**config.mk**
```make
export PLATFORM = asap7
export DESIGN_NAME = mux
export DESIGN_NICKNAME = d
export VERILOG_FILES = /design/src/rtl/mux.sv
export SDC_FILE = /design/constraint.sdc
export NUM_CORES = 1
export LEC_CHECK = 0
export ABC_CLOCK_PERIOD_IN_PS = 86
export BUFFER_PORTS_ARGS = -buffer_cell BUFx2_ASAP7_75t_R
export CELL_PAD_IN_SITES_DETAIL_PLACEMENT = 1
export CELL_PAD_IN_SITES_GLOBAL_PLACEMENT = 1
export CORE_ASPECT_RATIO = 1.4
export CORE_UTILIZATION = 16
export CORNER = TC
export DETAILED_ROUTE_END_ITERATION = 8
export PLACE_DENSITY = 0.83
export SYNTH_ARGS = -nofsm -noshare
export SYNTH_HDL_FRONTEND = slang
export SYNTH_SLANG_ARGS = --single-unit
```
**constraint.sdc**
```tcl
# times in ps, capacitances in fF
create_clock -name vclk -period 86
set_input_delay 8.6 -clock vclk [all_inputs]
set_output_delay 8.6 -clock vclk [all_outputs]
set_load 1 [all_outputs]
```
**src/rtl/mux.sv**
```systemverilog
// Two-input word selector with an optional registered side-channel (copy + select-change counter).
// The side-channel is built only when MUX_SIDECHAN_EN is defined.
module mux #(
   parameter int unsigned WIDTH = 16,
   parameter int unsigned CNT_W = 8
) (
   input  logic             clk,
   input  logic             rst,
   input  logic [WIDTH-1:0] a,
   input  logic [WIDTH-1:0] b,
   input  logic             s,
   output logic [WIDTH-1:0] out,
   output logic [WIDTH-1:0] out_q,
   output logic             sel_q,
   output logic [CNT_W-1:0] chg_cnt
);

   // Case form so an unknown select propagates X rather than merging a and b.
   always_comb begin
      out = 'x;
      case (s)
         1'b0:    out = a;
         1'b1:    out = b;
         default: out = 'x;
      endcase
   end

`ifdef MUX_SIDECHAN_EN
   logic [WIDTH-1:0] out_d;
   logic             sel_d;
   logic [CNT_W-1:0] chg_cnt_d;
   logic [CNT_W-1:0] chg_cnt_q;

   always_comb begin
      out_d     = out;
      sel_d     = s;
      chg_cnt_d = chg_cnt_q;
      if ((s != sel_q) && (chg_cnt_q != '1)) begin
         chg_cnt_d = chg_cnt_q + CNT_W'(1);
      end
   end

   always_ff @(posedge clk) begin
      if (rst) begin
         out_q     <= '0;
         sel_q     <= 1'b0;
         chg_cnt_q <= '0;
      end else begin
         out_q     <= out_d;
         sel_q     <= sel_d;
         chg_cnt_q <= chg_cnt_d;
      end
   end

   assign chg_cnt = chg_cnt_q;
`else
   logic unused_clk_rst;

   assign unused_clk_rst = ^{clk, rst};
   assign out_q          = '0;
   assign sel_q          = 1'b0;
   assign chg_cnt        = '0;
`endif

endmodule

```
==> After elaboration in Yosys (flattened, before gate mapping) <==
Cells that the tools add are included.
{ "op_classes": {"n_mux": 1, "bitwise_logic": 1} }
{ "ops": {"columns": ["op", "count"], "rows": [
  ["$pmux W16 S2", 1],
  ["$not A1 Y1", 1]
]} }
{ "totals": {"elab_cells": 2, "in_bits": 35, "output_inout_bits": 41, "reg_bits": 0} }

==> Depth between registers and ports, before layout <==
Gate-level depths: netlist of run 1.
{ "logic_depth": {"word_depth": 2, "ltp_mapped": 3, "depth_no_buf": 2} }

==> Worst setup path before layout of run 1 <==
Ideal clock, no wire load.
{ "synth_timing": {"kind": "input -> output", "start": "input s", "end": "output out[10]", "path_buffers": 1, "path_slack_ps": 8.6, "t_required_ps": 77.4, "arrival_ps": 68.8, "stages": 3, "path_cell_list": "BUFx6f > AND2x2 > AO21x2"} }
{ "synth_between": {"elab_chain_len": 2} }
{ "synth_lines": {"columns": ["item", "line_no", "text"], "rows": [
  ["start: declaration", "11", "input logic s,"],
  ["$not A1 Y1", "21", "case (s)"],
  ["$pmux W16 S2 *", "21", null],
  ["end: declaration", "12", "output logic [WIDTH-1:0] out,"]
]} }
Mark *: on every way between the ends. The rest lies on a longest branch, timed or not.

==> Worst setup path after layout of run 1 <==
{ "layout_timing": {"start": "input s", "end": "output out[0]"} }
The elaborated chain is that of the path after synthesis.

==> results of run 1 <==
## synth_stat cells
cell type	n
BUFx2	25
TIELOx1	1
BUFx3	1
AND2x2	16
AO21x2	10
BUFx6f	1
AO21x1	6
INVx4	1
## layout make-up
cell class	instances	share of cell area, %
Timing Repair Buffer	51	41.49
Inverter	1	0.9308
Tap cell	48	12.77
Tie cell	25	9.973
Multi-Input combinational cell	32	34.84
## repair_timing
action                     CTS  global route
hold endpoints to repair     0             0
gates resized for setup     48             2
pin swaps                   12             2
gates cloned                 2             0
setup endpoints to repair   16            16
## metal layers
| metal | vias to the layer above | global-route usage, % | share of wire (%) |
|---|---|---|---|
| M1 | 241 | - | - |
| M2 | 268 | 9.569 | 34 |
| M3 | 81 | 8.108 | 35 |
| M4 | 12 | 5.169 | 27 |
| M5 | 0 | 0.9155 | 3.7 |
| M6 | 0 | 0 | 0 |
| M7 | - | 0 | 0 |
## report_power, final
group / switching, W / leakage (nW) / total (W) / internal (W)
clock network: 0 / 0 / 0 / 0
logic: 0.0000429 / 9.51 / 0.000125 / 0.0000818
registers: 0 / 0 / 0 / 0
## cells by family (layout without fill, tap and decap cells)
logic type	count (synthesis)	count (layout)	synth area share (%)
compound gates	16	16	30.11
simple gates	16	16	27.27
other cells	1	25	0.8523
buf+inv	28	52	41.76
## worst max-delay path by stage
| stage | start | to | slack (ps) |
|---|---|---|---|
| after floorplan | s | out[10] | 9 |
| after global placement | s | out[7] | -45 |
| after detailed placement | s | out[6] | -49 |
| after CTS | s | out[13] | -9 |
| after global routing | s | out[0] | -11 |
| final | s | out[0] | -10 |
## metrics by stage
| step | worst slack [ps] | utilization [%] | total power [W] |
|---|---|---|---|
| 6_report | -9.881 | 35.61 | 0.0001248 |
| 5_1_grt | -10.92 | 35.61 | 0.0001308 |
| 4_1_cts | -8.507 | 35.23 | 0.0001228 |
| 3_5_place_dp | -48.59 | 29.55 | 0.00009424 |
| 3_3_place_gp | -45.26 | 29.55 | 0.00009322 |
| 2_1_floorplan | 8.624 | - | 0.00006643 |
==> results.txt, run 1 <==
----------------------------------------------------
[Cells and area]
  Fin cells ... 157
  Most common cell after layout, fill and taps aside ... TIELOx1
  Register Area ... 0 um^2
  Fillers ... 237
  Fraction of final layout cells with drive strength greater than 1 ... 71.56%
  # clk buffers ... 0
  NumNets Final ... 146
  Area taken by multi-input logic gates ... 3.820 um^2
  Seq Cell Count ... 0
  Post-route cell area ... 10.96 um^2
  Most frequent cells in the layout ... 25 x TIELOx1, 24 x BUFx2, 23 x BUFx3
  Area growth syn-to-layout ... 113.6%
  Final antenna diode count ... 0

[Critical path]
  Slowest cell delay on critical path ... 21 ps
  Kind of critical path ... in2out
  Buffering stage count on the worst path with inverters included ... 2
  Worst path cell trace ... BUFx12f, AND2x2, AO21x1, BUFx3
  Required time of the critical path ... 77 ps
  Total stage count of the critical path ... 4
  Arrival time at the worst endpoint ... 87 ps
  Critical Path Slowest Stage Cell ... AO21x1
  Highest net fanout along the worst path ... 8
  Cell type group with the largest total delay on the critical path ... buffers and inverters
  Crit end category ... output pin
  Kind of start point of the critical path ... primary input

[Synth]
  Area share of the largest cell type after synthesis ... 35.51%
  Total of warnings raised by yosys ... 1
  Netlist cell types ... 8
  Proportion of synthesized chip area in sequential cells ... 0%
  Synth top area cells ... BUFx2 36%, AND2x2 27%, AO21x2 20%
  Post-Synthesis Cell Area ... 5.132 um^2
  Number of instances in the synthesized netlist ... 61
  Biggest area consumer among synthesized cells ... BUFx2
  Post-synthesis average cell area ... 0.08413 um^2

[Global route]
  Maximum number of pins on one net before global-route repair ... 17
  All-layer global routing usage ... 4.760%
  First-pass GRT wire length ... 352 um
  Vias in the first global route ... 671
  Sum of overflow across all layers after global routing ... 0

[Floorplan]
  Core ar. ... 30.79 um^2
  DIE WIDTH ... 6.786 um
  Die Y ... 8.700 um
  Total I/O pin count ... 76
  Die outline area ... 59.04 um^2
  Row Count ... 24
  Starting Density ... 16.67%

[STA]
  Setup violations, final ... 16
  Worst Slack Setup Final ... -9.881 ps
  Hold violation count in the final report ... 0
  Unrepaired setup endpoints after global routing ... true
  Final sum of negative setup slack ... -119.8 ps
  Post-route clock period utilization ... 111.5%
  Transition time of the tightest slew-check pin ... 23.14 ps
  Post-layout minimum cycle time ... 95.88 ps
  Tightest hold margin ... 63.35 ps
  Worst slew margin relative to its limit ... 92.77%
  Top achievable clock speed ... 10,430 MHz
  Fin. max-slew vios ... 0

[Detailed routing]
  Per-cell routed wire length ... 1.541 um
  Overall routed net length ... 242 um
  M3 wire len ... 84 um
  First DRT Iteration DRCs ... 1
  Count of unresolved DRC violations after routing ... 0
  Count of vias placed by the detailed router ... 602
  First-pass DRT Iterations ... 2
  Antenna viol nets, final ... 0
  WL M2 ... 83 um
  Amount of wire on M4 after detailed routing ... 65 um
  Via density per instance ... 3.834

[Place]
  Detailed placer's ending HPWL ... 205.9 um
  Number of instances in the placed design ... 155
  Placer's final routability congestion estimate ... 0.5285
  Post-placement cell area ... 9.098 um^2
  Port Buffer Count ... 49

[Min path]
  Cell count of the worst hold path ... 3
  Worst-case hold path end point ... out[0]
  Class of the worst hold path ... in2out
  Hold Path Origin ... a[0]

[Run status]
  Violated checks ... negative setup slack
  Run status ... finished with violations

[Clock network]
  Post-CTS Setup Repair Bufs ... 0
  Cts hold-fix bufs ... 0

[Power]
  Leakage power summed over all cells ... 9.512 nW
  Pwr/cell area ... 11,380 mW/mm^2
  Max rail drop VDD ... 2460 uV

[Run]
  Maxcap violations ... 0

----------------------------------------------------
No activity file was read; power rests on OpenSTA's default activity.
==> run 2, diff against run 1 <==
CORE_ASPECT_RATIO = default   (was 1.4)
==> run 2 against run 1 <==
Effect of this change:
- the run still ends with negative setup slack unresolved
- sequential share of layout area stayed put
- critical path depth did not move
- global-route usage fell by 0.24 points
- critical path type unchanged
- largest power group unchanged
==> results.txt, run 2 (synthesis gave the netlist of run 1 again) <==
----------------------------------------------------
[Place]
  Port Buffer Count ... 49 (unchanged)
  Post-placement cell area ... 8.865 um^2 (was 9.098 um^2)
  Pre-CTS setup slack ... -48.53 ps (was -48.59 ps)
  Placer's final routability congestion estimate ... 0.5137 (was 0.5285)
  Detailed placer's ending HPWL ... 201.6 um (was 205.9 um)

[Global route]
  Maximum number of pins on one net before global-route repair ... 17 (unchanged)
  First-pass GRT wire length ... 342 um (was 352 um)
  Sum of overflow across all layers after global routing ... 0 (unchanged)
  Vias in the first global route ... 725 (was 671)
  All-layer global routing usage ... 4.524% (was 4.760%)

[Run status]
  Run status ... finished with violations (unchanged)
  Violated checks ... negative setup slack (unchanged)

[Detailed routing]
  Antenna viol nets, final ... 0 (unchanged)
  Via density per instance ... 3.933 (was 3.834)
  Count of vias placed by the detailed router ... 586 (was 602)
  Per-cell routed wire length ... 1.564 um (was 1.541 um)
  First-pass DRT Iterations ... 2 (unchanged)
  Overall routed net length ... 233 um (was 242 um)
  Count of unresolved DRC violations after routing ... 0 (unchanged)
  First DRT Iteration DRCs ... 7 (was 1)

[Power]
  Gate power share ... 100.0% (about the same)
  Net load switching power ... 0.00004198 W (was 0.00004290 W)
  Max rail drop VDD ... 3427 uV (was 2460 uV)
  Share of power burned in registers ... 0% (about the same)
  Pwr/cell area ... 11,600 mW/mm^2 (was 11,380 mW/mm^2)
  Leakage power summed over all cells ... 9.240 nW (was 9.512 nW)
  Fraction of power spent switching nets ... 34.34% (was 34.39%)
  Clock share of power ... 0% (about the same)
  Internal Pwr Total ... 0.00008026 W (was 0.00008185 W)

[STA]
  Tightest hold margin ... 63.38 ps (was 63.35 ps)
  Unrepaired setup endpoints after global routing ... true (unchanged)
  Final sum of negative setup slack ... -116.0 ps (was -119.8 ps)
  Hold violation count in the final report ... 0 (unchanged)
  Top achievable clock speed ... 10,440 MHz (was 10,430 MHz)
  Fin. max-slew vios ... 0 (unchanged)
  Post-route clock period utilization ... 111.4% (was 111.5%)
  Worst slew margin relative to its limit ... 92.71% (was 92.77%)
  Post-layout minimum cycle time ... 95.78 ps (was 95.88 ps)
  Worst Slack Setup Final ... -9.778 ps (was -9.881 ps)
  Transition time of the tightest slew-check pin ... 23.32 ps (was 23.14 ps)
  Setup violations, final ... 16 (unchanged)

[Critical path]
  Crit end category ... output pin (unchanged)
  Kind of critical path ... in2out (unchanged)
  Required time of the critical path ... 77 ps (about the same)
  Highest net fanout along the worst path ... 8 (unchanged)
  Kind of start point of the critical path ... primary input (unchanged)
  Arrival time at the worst endpoint ... 87 ps (about the same)

[Min path]
  Hold Path Origin ... a[3] (was a[0])
  Cell count of the worst hold path ... 3 (unchanged)
  Worst-case hold path end point ... out[3] (was out[0])
  Class of the worst hold path ... in2out (unchanged)

[Floorplan]
  Total I/O pin count ... 76 (unchanged)
  Die Y ... 7.663 um (was 8.700 um)
  Row Count ... 20 (was 24)
  DIE WIDTH ... 7.663 um (was 6.786 um)
  Core ar. ... 30.33 um^2 (was 30.79 um^2)
  Starting Density ... 16.92% (was 16.67%)
  Die outline area ... 58.72 um^2 (was 59.04 um^2)

[Cells and area]
  Post-route cell area ... 10.54 um^2 (was 10.96 um^2)
  Fraction of the core area covered by cells at the end of the flow ... 34.76% (was 35.61%)
  Register Area ... 0 um^2 (unchanged)
  # clk buffers ... 0 (unchanged)
  Seq Cell Count ... 0 (unchanged)
  NumNets Final ... 146 (unchanged)
  Final antenna diode count ... 0 (unchanged)
  Most frequent cells in the layout ... 25 x TIELOx1, 25 x BUFx3, 23 x BUFx2 (was 25 x TIELOx1, 24 x BUFx2, 23 x BUFx3)
  Area growth syn-to-layout ... 105.4% (was 113.6%)
  Fraction of final layout cells with drive strength greater than 1 ... 71.56% (unchanged)

[Run]
  Maxcap violations ... 0 (unchanged)

----------------------------------------------------
==> run 2: cell type report <==
| class | instances | area, um^2 |
|---|---|---|
| tie cells | 25 | 1.094 |
| well taps | 40 | 1.166 |
| repair buffers | 51 | 4.534 |
| fillers | 223 | 19.79 |
| inverters | 1 | 0.1021 |
| multi-input cells | 32 | 3.645 |
==> run 2: per-stage QoR <==
step           std cells  total power [W]
2_1_floorplan         85       0.00006643
3_3_place_gp         147       0.00009320
3_5_place_dp         147       0.00009440
4_1_cts              149        0.0001219
5_1_grt              149        0.0001281
6_report             149        0.0001222
==> run 2: what timing repair did <==
item                                    in CTS  in global routing
hold buffers                                 0                  0
cloned                                       2                  0
endpoints found under the hold margin        0                  0
resized for setup                           47                  0
setup buffers                                0                  0
pin swaps                                   11                  2
endpoints found under the setup margin      16                 16
==> run 2: routing by layer <==
layer | vias to the layer above | global-route usage [%] | wire length, um
M1 | 241 | - | -
M2 | 243 | 8.018 | 68
M3 | 78 | 8.199 | 89
M4 | 24 | 4.311 | 56
M5 | 0 | 1.948 | 19
M6 | 0 | 0 | 0
M7 | - | 0 | 0
==> run 2: how the worst max path moves through the flow <==
| stage | from | to | slack (ps) | cells after the start |
|---|---|---|---|---|
| 5_1_grt | s | out[1] | -11 | 4 |
| 6_report | s | out[14] | -10 | 4 |
| 4_1_cts | s | out[14] | -9 | 4 |
| 3_3_place_gp | s | out[10] | -45 | 4 |
| 2_1_floorplan | s | out[10] | 9 | 3 |
| 3_5_place_dp | s | out[10] | -49 | 4 |
==> run 2: power groups by stage <==
stage | sequential [W] | combinational (W) | clock [W]
after floorplan | 0 | 0.0000664 | 0
after global placement | 0 | 0.0000932 | 0
after detailed placement | 0 | 0.0000944 | 0
after CTS | 0 | 0.000122 | 0
after global routing | 0 | 0.000128 | 0
final | 0 | 0.000122 | 0
==> run 2: critical path, cell delays in order <==
cell     delay, ps
BUFx12f         16
AND2x4          19
AO21x2          24
BUFx3           18
==> run 3, diff against run 2 <==
==> constraint.sdc (replaced) <==
# times in ps, capacitances in fF
create_clock -name vclk -period 86
set_input_delay 4.3 -clock vclk [all_inputs]
set_output_delay 4.3 -clock vclk [all_outputs]
set_load 1 [all_outputs]
==> run 3 against run 2 <==
Effect of this change:
- the flow still finishes with violations (negative setup slack)
- die area unchanged
- non-clock buffer count unchanged
- critical path depth unchanged
- routed wire length is 0.43% higher
- combinational power hardly changed
- first-iteration DRC count is 14% lower
- fmax grew 11%
==> results.txt, run 3 (synthesis gave the netlist of run 1 again) <==
----------------------------------------------------
[Run status]
  Run status ... finished with violations (unchanged)
  Violated checks ... negative setup slack (unchanged)

[STA]
  Hold violation count in the final report ... 0 (unchanged)
  Fin. max-slew vios ... 0 (unchanged)
  Tightest hold margin ... 54.33 ps (was 63.38 ps)
  Post-route clock period utilization ... 100.2% (was 111.4%)
  Top achievable clock speed ... 11,600 MHz (was 10,440 MHz)
  Setup violations, final ... 2 (was 16)
  Transition time of the tightest slew-check pin ... 24.79 ps (was 23.32 ps)
  Worst slew margin relative to its limit ... 92.25% (was 92.71%)
  Post-layout minimum cycle time ... 86.21 ps (was 95.78 ps)
  Worst Slack Setup Final ... -0.2107 ps (was -9.778 ps)
  Final sum of negative setup slack ... -0.3358 ps (was -116.0 ps)
  Unrepaired setup endpoints after global routing ... true (unchanged)

[Power]
  Pwr/cell area ... 11,500 mW/mm^2 (was 11,600 mW/mm^2)
  Leakage power summed over all cells ... 8.933 nW (was 9.240 nW)
  Max rail drop VDD ... 3163 uV (was 3427 uV)

[Detailed routing]
  Per-cell routed wire length ... 1.570 um (was 1.564 um)
  First-pass DRT Iterations ... 2 (unchanged)
  M3 wire len ... 87 um (was 89 um)
  WL M2 ... 69 um (was 68 um)
  Count of vias placed by the detailed router ... 595 (was 586)
  First DRT Iteration DRCs ... 6 (was 7)
  Overall routed net length ... 234 um (was 233 um)
  Amount of wire on M4 after detailed routing ... 57 um (was 56 um)
  Highest routed layer ... M5 (unchanged)
  Antenna viol nets, final ... 0 (unchanged)
  Count of unresolved DRC violations after routing ... 0 (unchanged)
  Via density per instance ... 3.993 (was 3.933)

[Floorplan]
  Core ar. ... 30.33 um^2 (unchanged)
  DIE WIDTH ... 7.663 um (unchanged)
  Die Y ... 7.663 um (unchanged)
  Die outline area ... 58.72 um^2 (unchanged)
  Starting Density ... 16.92% (unchanged)
  Total I/O pin count ... 76 (unchanged)
  Row Count ... 20 (unchanged)

[Cells and area]
  Fraction of final layout cells with drive strength greater than 1 ... 71.56% (unchanged)
  Most common cell after layout, fill and taps aside ... BUFx2
  NumNets Final ... 146 (unchanged)
  Most frequent cells in the layout ... 32 x BUFx2, 25 x TIELOx1, 16 x BUFx3 (was 25 x TIELOx1, 25 x BUFx3, 23 x BUFx2)
  Register Area ... 0 um^2 (unchanged)
  Fillers ... 219 (was 223)
  Fin cells ... 149 (unchanged)
  Area growth syn-to-layout ... 102.8% (was 105.4%)
  Fraction of the core area covered by cells at the end of the flow ... 34.33% (was 34.76%)
  # clk buffers ... 0 (unchanged)
  Seq Cell Count ... 0 (unchanged)
  Final antenna diode count ... 0 (unchanged)

[Global route]
  Maximum number of pins on one net before global-route repair ... 17 (unchanged)
  Vias in the first global route ... 702 (was 725)
  First-pass GRT wire length ... 348 um (was 342 um)
  All-layer global routing usage ... 4.585% (was 4.524%)
  Sum of overflow across all layers after global routing ... 0 (unchanged)

[Critical path]
  Arrival time at the worst endpoint ... 82 ps (was 87 ps)
  Kind of critical path ... in2out (unchanged)
  Worst path cell trace ... BUFx12f, AND2x2, AO21x1, BUFx3 (was BUFx12f, AND2x4, AO21x2, BUFx3)
  Crit end category ... output pin (unchanged)
  Critical Path Slowest Stage Cell ... AO21x1 (was AO21x2)
  Slowest cell delay on critical path ... 22 ps (was 24 ps)
  Kind of start point of the critical path ... primary input (unchanged)
  Launch point of the critical path ... s (unchanged)
  Highest net fanout along the worst path ... 8 (unchanged)
  Required time of the critical path ... 82 ps (was 77 ps)

[Min path]
  Hold Path Origin ... a[13] (was a[3])
  Class of the worst hold path ... in2out (unchanged)
  Worst-case hold path end point ... out[13] (was out[3])
  Cell count of the worst hold path ... 3 (unchanged)

[Clock network]
  Cts hold-fix bufs ... 0 (unchanged)

[Run]
  Maxcap violations ... 0 (unchanged)

[Place]
  Number of instances in the placed design ... 147 (unchanged)
  Port Buffer Count ... 49 (unchanged)
  Pre-CTS setup slack ... -41.17 ps (was -48.53 ps)
  Placer's final routability congestion estimate ... 0.5151 (was 0.5137)

----------------------------------------------------
==> run 3: changes by cell type in the layout (fill, tap and decap cells not counted) <==
cell / change
BUFx2: +9
BUFx3: -9
==> run 3: how the worst max path moves through the flow <==
| stage | endpoint | slack (ps) | cells past startpoint |
|---|---|---|---|
| 6_report | out[0] | -0.2 | 4 |
| 5_1_grt | out[2] | -3 | 4 |
| 4_1_cts | out[8] | -1 | 4 |
| 3_5_place_dp | out[8] | -41 | 4 |
| 3_3_place_gp | out[10] | -36 | 4 |
| 2_1_floorplan | out[10] | 17 | 3 |
==> run 3: repair_timing <==
action,4_1_cts,5_1_grt
pin swaps,10,3
endpoints found under the setup margin,16,16
setup buffers,0,0
gates resized for setup,35,3
gates cloned,1,1
==> run 3: through the flow <==
step / instance area, um^2 / power [W]
after floorplan: 6.182 / 0.00006643
after global placement: 8.865 / 0.00009322
after detailed placement: 8.865 / 0.00009438
after CTS: 10.25 / 0.0001173
after global routing: 10.41 / 0.0001256
final: 10.41 / 0.0001198
==> run 3: power breakdown <==
group          switching (W)  internal, W  total (W)
Sequential                 0            0          0
Combinational      0.0000419    0.0000778   0.000120
Clock                      0            0          0
==> run 3: routing by layer <==
metal / vias to the layer above / global-route usage (%)
M5: 0 / 2.092
M4: 22 / 4.664
M6: 0 / 0
M2: 256 / 7.955
M1: 241 / -
M3: 76 / 8.146
M7: - / 0
==> run 3: worst max-delay path, delay by kind of cell <==
family          cells  cell delay [ps]
compound gates      1               22
buf+inv             2               34
simple gates        1               20
==> run 3: cell type report <==
class | instances | area (um^2) | area share [%]
Timing Repair Buffer | 51 | 4.403 | 42.30
Multi-Input combinational cell | 32 | 3.645 | 35.01
Tap cell | 40 | 1.166 | 11.20
Tie cell | 25 | 1.094 | 10.50
Inverter | 1 | 0.1021 | 0.9804
